<file path="src/rtl/interlaken_test_sequencer.sv">
`default_nettype none
// ============================================================================
// Module      : interlaken_test_sequencer
// Description : Multi-core, multi-round test sequencer for the Interlaken
//               loopback top. It aggregates the status of NUM_CORES cores and
//               drives their shared reset, packet restart and pm tick. It runs
//               NUM_ROUNDS send/receive rounds, with per-state timeouts and
//               failure capture.
//               Optional debug event stream: define INTERLAKEN_SEQ_EVENT_EN.
//               With the macro undefined, event_valid/event_code are tied to 0.
// Revision    : 1.0 - initial release
// ============================================================================
module interlaken_test_sequencer #(
  parameter int NUM_CORES         = 2,
  parameter int NUM_ROUNDS        = 2,
  parameter int RESET_HOLD_CYCLES = 4,
  parameter int TIMEOUT_CYCLES    = 1048576
) (
  input  logic                 init_clk,
  input  logic                 clk_reset,
  input  logic [NUM_CORES-1:0] core_gt_locked,
  input  logic [NUM_CORES-1:0] core_rx_aligned,
  input  logic [NUM_CORES-1:0] core_tx_done,
  input  logic [NUM_CORES-1:0] core_tx_busy,
  input  logic [NUM_CORES-1:0] core_tx_fail,
  input  logic [NUM_CORES-1:0] core_rx_done,
  input  logic [NUM_CORES-1:0] core_rx_busy,
  input  logic [NUM_CORES-1:0] core_rx_failed,
  output logic                 sys_reset,
  output logic                 tx_rx_restart,
  output logic                 pm_tick,
  output logic [3:0]           state_out,
  output logic [7:0]           round_idx,
  output logic                 test_pass,
  output logic                 test_fail,
  output logic [2:0]           fail_code,
  output logic [3:0]           fail_state,
  output logic                 event_valid,
  output logic [3:0]           event_code
);

  typedef enum logic [3:0] {
    ST_RESET_HOLD     = 4'd0,
    ST_GT_LOCK_WAIT   = 4'd1,
    ST_RX_ALIGN_WAIT  = 4'd2,
    ST_PACKET_SEND    = 4'd3,
    ST_PACKET_RECEIVE = 4'd4,
    ST_IDLE_WAIT      = 4'd5,
    ST_RESTART        = 4'd6,
    ST_BUSY_WAIT      = 4'd7,
    ST_DONE           = 4'd8,
    ST_FAIL           = 4'd9
  } state_t;

  localparam logic [31:0] HOLD_LAST    = 32'(RESET_HOLD_CYCLES - 1);
  localparam logic [31:0] TIMEOUT_LAST = 32'(TIMEOUT_CYCLES - 1);
  localparam logic [7:0]  LAST_ROUND   = 8'(NUM_ROUNDS - 1);

  state_t      state;
  logic [31:0] timer;

  logic all_gt_locked, all_rx_aligned, all_tx_done, all_rx_done;
  logic any_tx_fail, any_rx_failed, cores_idle, cores_busy;

  assign all_gt_locked  = &core_gt_locked;
  assign all_rx_aligned = &core_rx_aligned;
  assign all_tx_done    = &core_tx_done;
  assign all_rx_done    = &core_rx_done;
  assign any_tx_fail    = |core_tx_fail;
  assign any_rx_failed  = |core_rx_failed;
  assign cores_idle     = ~(|core_tx_busy) & ~(|core_rx_busy);
  assign cores_busy     = (&core_tx_busy) & (&core_rx_busy);

  logic in_check_window;
  logic in_timed_state;
  assign in_check_window = (state >= ST_PACKET_SEND) && (state <= ST_BUSY_WAIT);
  assign in_timed_state  = (state >= ST_GT_LOCK_WAIT) && (state <= ST_BUSY_WAIT);

  logic   advance;
  state_t adv_state;

  // Normal forward condition and destination for the current state.
  always_comb begin
    advance   = 1'b0;
    adv_state = state;
    case (state)
      ST_RESET_HOLD:     begin advance = (timer == HOLD_LAST); adv_state = ST_GT_LOCK_WAIT;   end
      ST_GT_LOCK_WAIT:   begin advance = all_gt_locked;        adv_state = ST_RX_ALIGN_WAIT;  end
      ST_RX_ALIGN_WAIT:  begin advance = all_rx_aligned;       adv_state = ST_PACKET_SEND;    end
      ST_PACKET_SEND:    begin advance = all_tx_done;          adv_state = ST_PACKET_RECEIVE; end
      ST_PACKET_RECEIVE: begin advance = all_rx_done;          adv_state = ST_IDLE_WAIT;      end
      ST_IDLE_WAIT: begin
        advance   = cores_idle;
        adv_state = (round_idx == LAST_ROUND) ? ST_DONE : ST_RESTART;
      end
      ST_RESTART:        begin advance = 1'b1;                 adv_state = ST_BUSY_WAIT;      end
      ST_BUSY_WAIT:      begin advance = cores_busy;           adv_state = ST_PACKET_SEND;    end
      default:           begin advance = 1'b0;                 adv_state = state;             end
    endcase
  end

  logic       go;
  state_t     next_state;
  logic [2:0] next_code;

  // Failure checks outrank the forward move; the forward move outranks timeout.
  always_comb begin
    go         = 1'b0;
    next_state = state;
    next_code  = 3'd0;
    if (in_check_window && any_tx_fail) begin
      go = 1'b1; next_state = ST_FAIL; next_code = 3'd1;
    end else if (in_check_window && any_rx_failed) begin
      go = 1'b1; next_state = ST_FAIL; next_code = 3'd2;
    end else if (in_check_window && !all_rx_aligned) begin
      go = 1'b1; next_state = ST_FAIL; next_code = 3'd4;
    end else if (advance) begin
      go = 1'b1; next_state = adv_state;
    end else if (in_timed_state && (timer == TIMEOUT_LAST)) begin
      go = 1'b1; next_state = ST_FAIL; next_code = 3'd3;
    end
  end

  // Sequencer state, dwell timer and all registered status outputs.
  always_ff @(posedge init_clk) begin
    if (clk_reset) begin
      state         <= ST_RESET_HOLD;
      timer         <= '0;
      sys_reset     <= 1'b1;
      tx_rx_restart <= 1'b0;
      pm_tick       <= 1'b0;
      round_idx     <= 8'd0;
      test_pass     <= 1'b0;
      test_fail     <= 1'b0;
      fail_code     <= 3'd0;
      fail_state    <= 4'd0;
    end else begin
      tx_rx_restart <= go && (next_state == ST_RESTART);
      pm_tick       <= go && (state == ST_PACKET_RECEIVE) && (next_state == ST_IDLE_WAIT);
      if (go) begin
        state <= next_state;
        timer <= '0;
        if (next_state == ST_GT_LOCK_WAIT) sys_reset <= 1'b0;
        if (next_state == ST_DONE) test_pass <= 1'b1;
        if (next_state == ST_FAIL) begin
          test_fail  <= 1'b1;
          fail_code  <= next_code;
          fail_state <= state;
        end
        if ((state == ST_BUSY_WAIT) && (next_state == ST_PACKET_SEND) && (round_idx != LAST_ROUND))
          round_idx <= round_idx + 8'd1;
      end else if (timer != '1) begin
        timer <= timer + 32'd1;
      end
    end
  end

  assign state_out = state;

`ifdef INTERLAKEN_SEQ_EVENT_EN
  logic [3:0] ev_code_next;

  // Event identifier for the transition being taken this cycle.
  always_comb begin
    ev_code_next = 4'd0;
    case (next_state)
      ST_PACKET_SEND: ev_code_next = (state == ST_BUSY_WAIT) ? 4'd8 : 4'd3;
      ST_DONE:        ev_code_next = 4'd9;
      ST_FAIL:        ev_code_next = 4'd10;
      default:        ev_code_next = next_state;
    endcase
  end

  // One strobe per state transition, carrying its identifier.
  always_ff @(posedge init_clk) begin
    if (clk_reset) begin
      event_valid <= 1'b0;
      event_code  <= 4'd0;
    end else begin
      event_valid <= go;
      event_code  <= go ? ev_code_next : 4'd0;
    end
  end
`else
  assign event_valid = 1'b0;
  assign event_code  = 4'd0;
`endif

endmodule
`default_nettype wire

</file>
<file path="config.mk">
export PLATFORM = asap7
export DESIGN_NAME = interlaken_test_sequencer
export DESIGN_NICKNAME = d
export VERILOG_FILES = /design/src/rtl/interlaken_test_sequencer.sv
export SDC_FILE = /design/constraint.sdc
export NUM_CORES = 1
export LEC_CHECK = 0
export BUFFER_PORTS_ARGS = -buffer_cell BUFx2_ASAP7_75t_R
export CAP_MARGIN = 20
export CORE_MARGIN = 1
export CORE_UTILIZATION = 50
export CORNER = BC
export CTS_CLUSTER_DIAMETER = 5
export CTS_CLUSTER_SIZE = 14
export DETAILED_ROUTE_END_ITERATION = 12
export PLACE_DENSITY = 0.78
export SLEW_MARGIN = 10
export SYNTH_ARGS = -nofsm -noshare
export SYNTH_HDL_FRONTEND = slang
export SYNTH_SLANG_ARGS = --single-unit
</file>
<file path="constraint.sdc">
# times in ps, capacitances in fF
create_clock -name init_clk -period 480 [get_ports init_clk]
set_input_delay 48 -clock init_clk [delete_from_list [all_inputs] [get_ports init_clk]]
set_output_delay 48 -clock init_clk [all_outputs]
set_load 5 [all_outputs]
</file>
==> flow_summary.json <==
{
  "n_antenna_cell": 0,
  "vias": 3064,
  "status": "completed",
  "cp.arrival_ps": 351,
  "power_frac_comb_pct": 13.9,
  "cts_setup_buffers": 0,
  "cellLeakagePower_nw": 29.8,
  "drv_cap": 0,
  "routed_wl_um": 759,
  "fin_nets": 378,
  "cp-end-kind": "flop",
  "clock_skew_ps": 6.28,
  "grt-ovfl-total": 0,
  "synth-seq-cells": 56,
  "hold_viol_final": 0,
  "powerDensity_nw_per_um2": 6610,
  "slew_violations": 0,
  "seq_area_frac_synth_pct": 37.8,
  "gp_congestion": 0.545,
  "cts_resized": 0,
  "ys.flop_type": "DFFHQNx1",
  "p_seq_share_pct": 58.9,
  "avgSynthCellArea_um2": 0.133,
  "grt_setup_unrepaired": "false",
  "p_switching_mw": 0.0954,
  "reg2reg_from": "state_out[1]$_SDFFE_PP0P_",
  "crit_start": "state_out[1]$_SDFFE_PP0P_",
  "crit_type": "reg -> reg",
  "tns_ps": 0,
  "cts.sinks": 56,
  "tightest_slew_ps": 119,
  "syn2layout_area_growth_pct": 10.5,
  "grt_use_total_pct": 7.37,
  "vias_per_cell": 7.14,
  "max-slew-margin-rel_pct": 62.7,
  "die_h_um": 11.3,
  "design_area_um2": 47.7,
  "pwr-share-clk_pct": 27.1,
  "ir_drop_v": 0.00190,
  "yosysTopAreaCellShare_pct": 37.8,
  "async_flop_share_pct": 0,
  "p_int_mw": 0.220,
  "post-route-drc-count": 0,
  "place_area_um2": 46.8,
  "grt_pass1_vias": 2797,
  "core_area_um2": 84.8,
  "sw_frac_of_total_pct": 30.2,
  "hold_start": "clk_reset",
  "cts_tree": "built",
  "yosys-top-cells-area": "DFFHQNx1 (38%), OAI21x1 (5.7%), OR4x1 (4.5%)",
  "nFillCells": 445,
  "ios": 47,
  "die-area_um2": 128,
  "ant_nets": 0,
  "cts_hold_buffers": 0,
  "numCtsBuffers": 5,
  "die_width_um": 11.3,
  "start_kind": "flop",
  "drive_above_1_share_pct": 33.2,
  "clk_latency_ps": 47,
  "grt_max_degree": 28,
  "finalPower_mw": 0.316,
  "start_util_pct": 50.9,
  "final_common_cell": "DFFHQNx1",
  "period_needed_ps": 307,
  "num_rows": 34,
  "yosysWarnings": 1,
  "clkTransAtPathRegs_ps": 44,
  "crit_fanout": 27,
  "clock-root-buffer": "BUFx2",
  "setup_viol": 0,
  "portBuffers": 41,
  "syn_area_um2": 43.2,
  "clk_path_buf_depth": 2,
  "detail_route.iter0.violations": 94,
  "fmaxAchievable_ghz": 3.26,
  "htreeDepth": 2,
  "whs_ps": 13.9,
  "grt_pass1_wl_mm": 1.25,
  "drt_pass1_iterations": 2,
  "synth_top_cell_by_area": "DFFHQNx1",
  "syn_inst": 325,
  "hp-class": "in -> reg",
  "place_hpwl_um": 567,
  "wl_per_cell_um": 1.77,
  "crit_required_ps": 524,
  "yosys.cell_types.count": 41,
  "final_cell_mix": "DFFHQNx1 (56), BUFx2 (46), INVx1 (32)",
  "finalCritPeriodShare_pct": 64.0
}
[area by class of cell]
cell class / count / area (um2) / share of cell area, %
tie: 5 / 0.219 / 0.458
timing repair buffer: 41 / 2.99 / 6.26
sequential: 56 / 16.3 / 34.2
tap: 68 / 1.98 / 4.15
multi-input combinational: 217 / 23.8 / 49.9
clock inverter: 3 / 0.525 / 1.10
inverter: 34 / 1.52 / 3.18
clock buffer: 5 / 0.365 / 0.764
[flip-flops by register name (all words and copies together) (netlist names)]
name,flops
sys_reset,1
round_idx,8
test_pass,1
pm_tick,1
fail_state,4
state_out,4
fail_code,3
timer,32
tx_rx_restart,1
test_fail,1
[power groups by stage]
stage | Sequential (mW) | Clock, mW | Combinational [mW]
3_3_place_gp | 0.193 | 0 | 0.0438
5_1_grt | 0.187 | 0.0910 | 0.0458
3_5_place_dp | 0.193 | 0 | 0.0440
2_1_floorplan | 0.191 | 0 | 0.0397
6_report | 0.186 | 0.0856 | 0.0440
4_1_cts | 0.186 | 0.0861 | 0.0441
[worst paths after layout]
| path | slack (ps) | depth (start not counted) | to |
|---|---|---|---|
| worst max-delay path | 173 | 7 | timer[3]$_SDFFE_PP0P_ |
| worst min-delay path | 14 | 2 | fail_code[0]$_SDFFE_PP0P_ |
| worst max register to register | 173 | 7 | timer[3]$_SDFFE_PP0P_ |
| worst min register to register | 38 | 1 | sys_reset$_SDFFE_PP1P_ |
[cell families after synthesis]
family	synth area share, %
flip-flops	37.8
AO/OA/AOI/OAI	16.2
other	0.101
buffers and inverters	6.95
AND/OR/NAND/NOR	33.3
XOR/XNOR	5.60
[layer usage]
layer / wire (um) / GRT usage (%) / vias to the layer above
M7: 0 / 0 / -
M6: 0 / 0 / 0
M5: 21 / 1.91 / 0
M4: 65 / 1.91 / 27
M3: 373 / 14.8 / 150
M2: 298 / 17.2 / 1656
M1: - / - / 1231
[through the flow]
stage | utilization (%) | instances | setup WS [ps]
finish | 56.3 | 429 | 173
global route | 56.3 | 429 | 164
CTS | 56.3 | 429 | 174
detailed placement | 55.3 | 421 | 176
global placement | 55.3 | 421 | 179
floorplan | - | 329 | 218
[cell usage after synthesis (2+ instances only)]
library cell / n
AND5x1: 8
OA21x2: 9
AND3x1: 22
OR5x1: 5
NOR3x1: 3
AOI211x1: 4
INVx2: 2
INVx1: 32
OA211x2: 8
NOR2x1: 6
AO21x1: 6
BUFx4f: 3
OR2x2: 8
OAI21x1: 21
OR3x1: 21
OR4x1: 19
NAND2x1: 9
BUFx3: 3
XNOR2x2: 3
XOR2x2: 11
AND2x2: 19
DFFHQNx1: 56
BUFx2: 10
AND3x2: 3
AO211x2: 2
AND4x1: 17
[worst max-delay path, cell delays in order, from the launching register on]
cell	delay, ps
DFFHQNx1	70
AND4x1	35
AND5x1	31
AND4x2	36
NOR3x2	22
AND3x2	23
AND2x2	39
OA211x2	43
No activity file was read; power rests on OpenSTA's default activity.
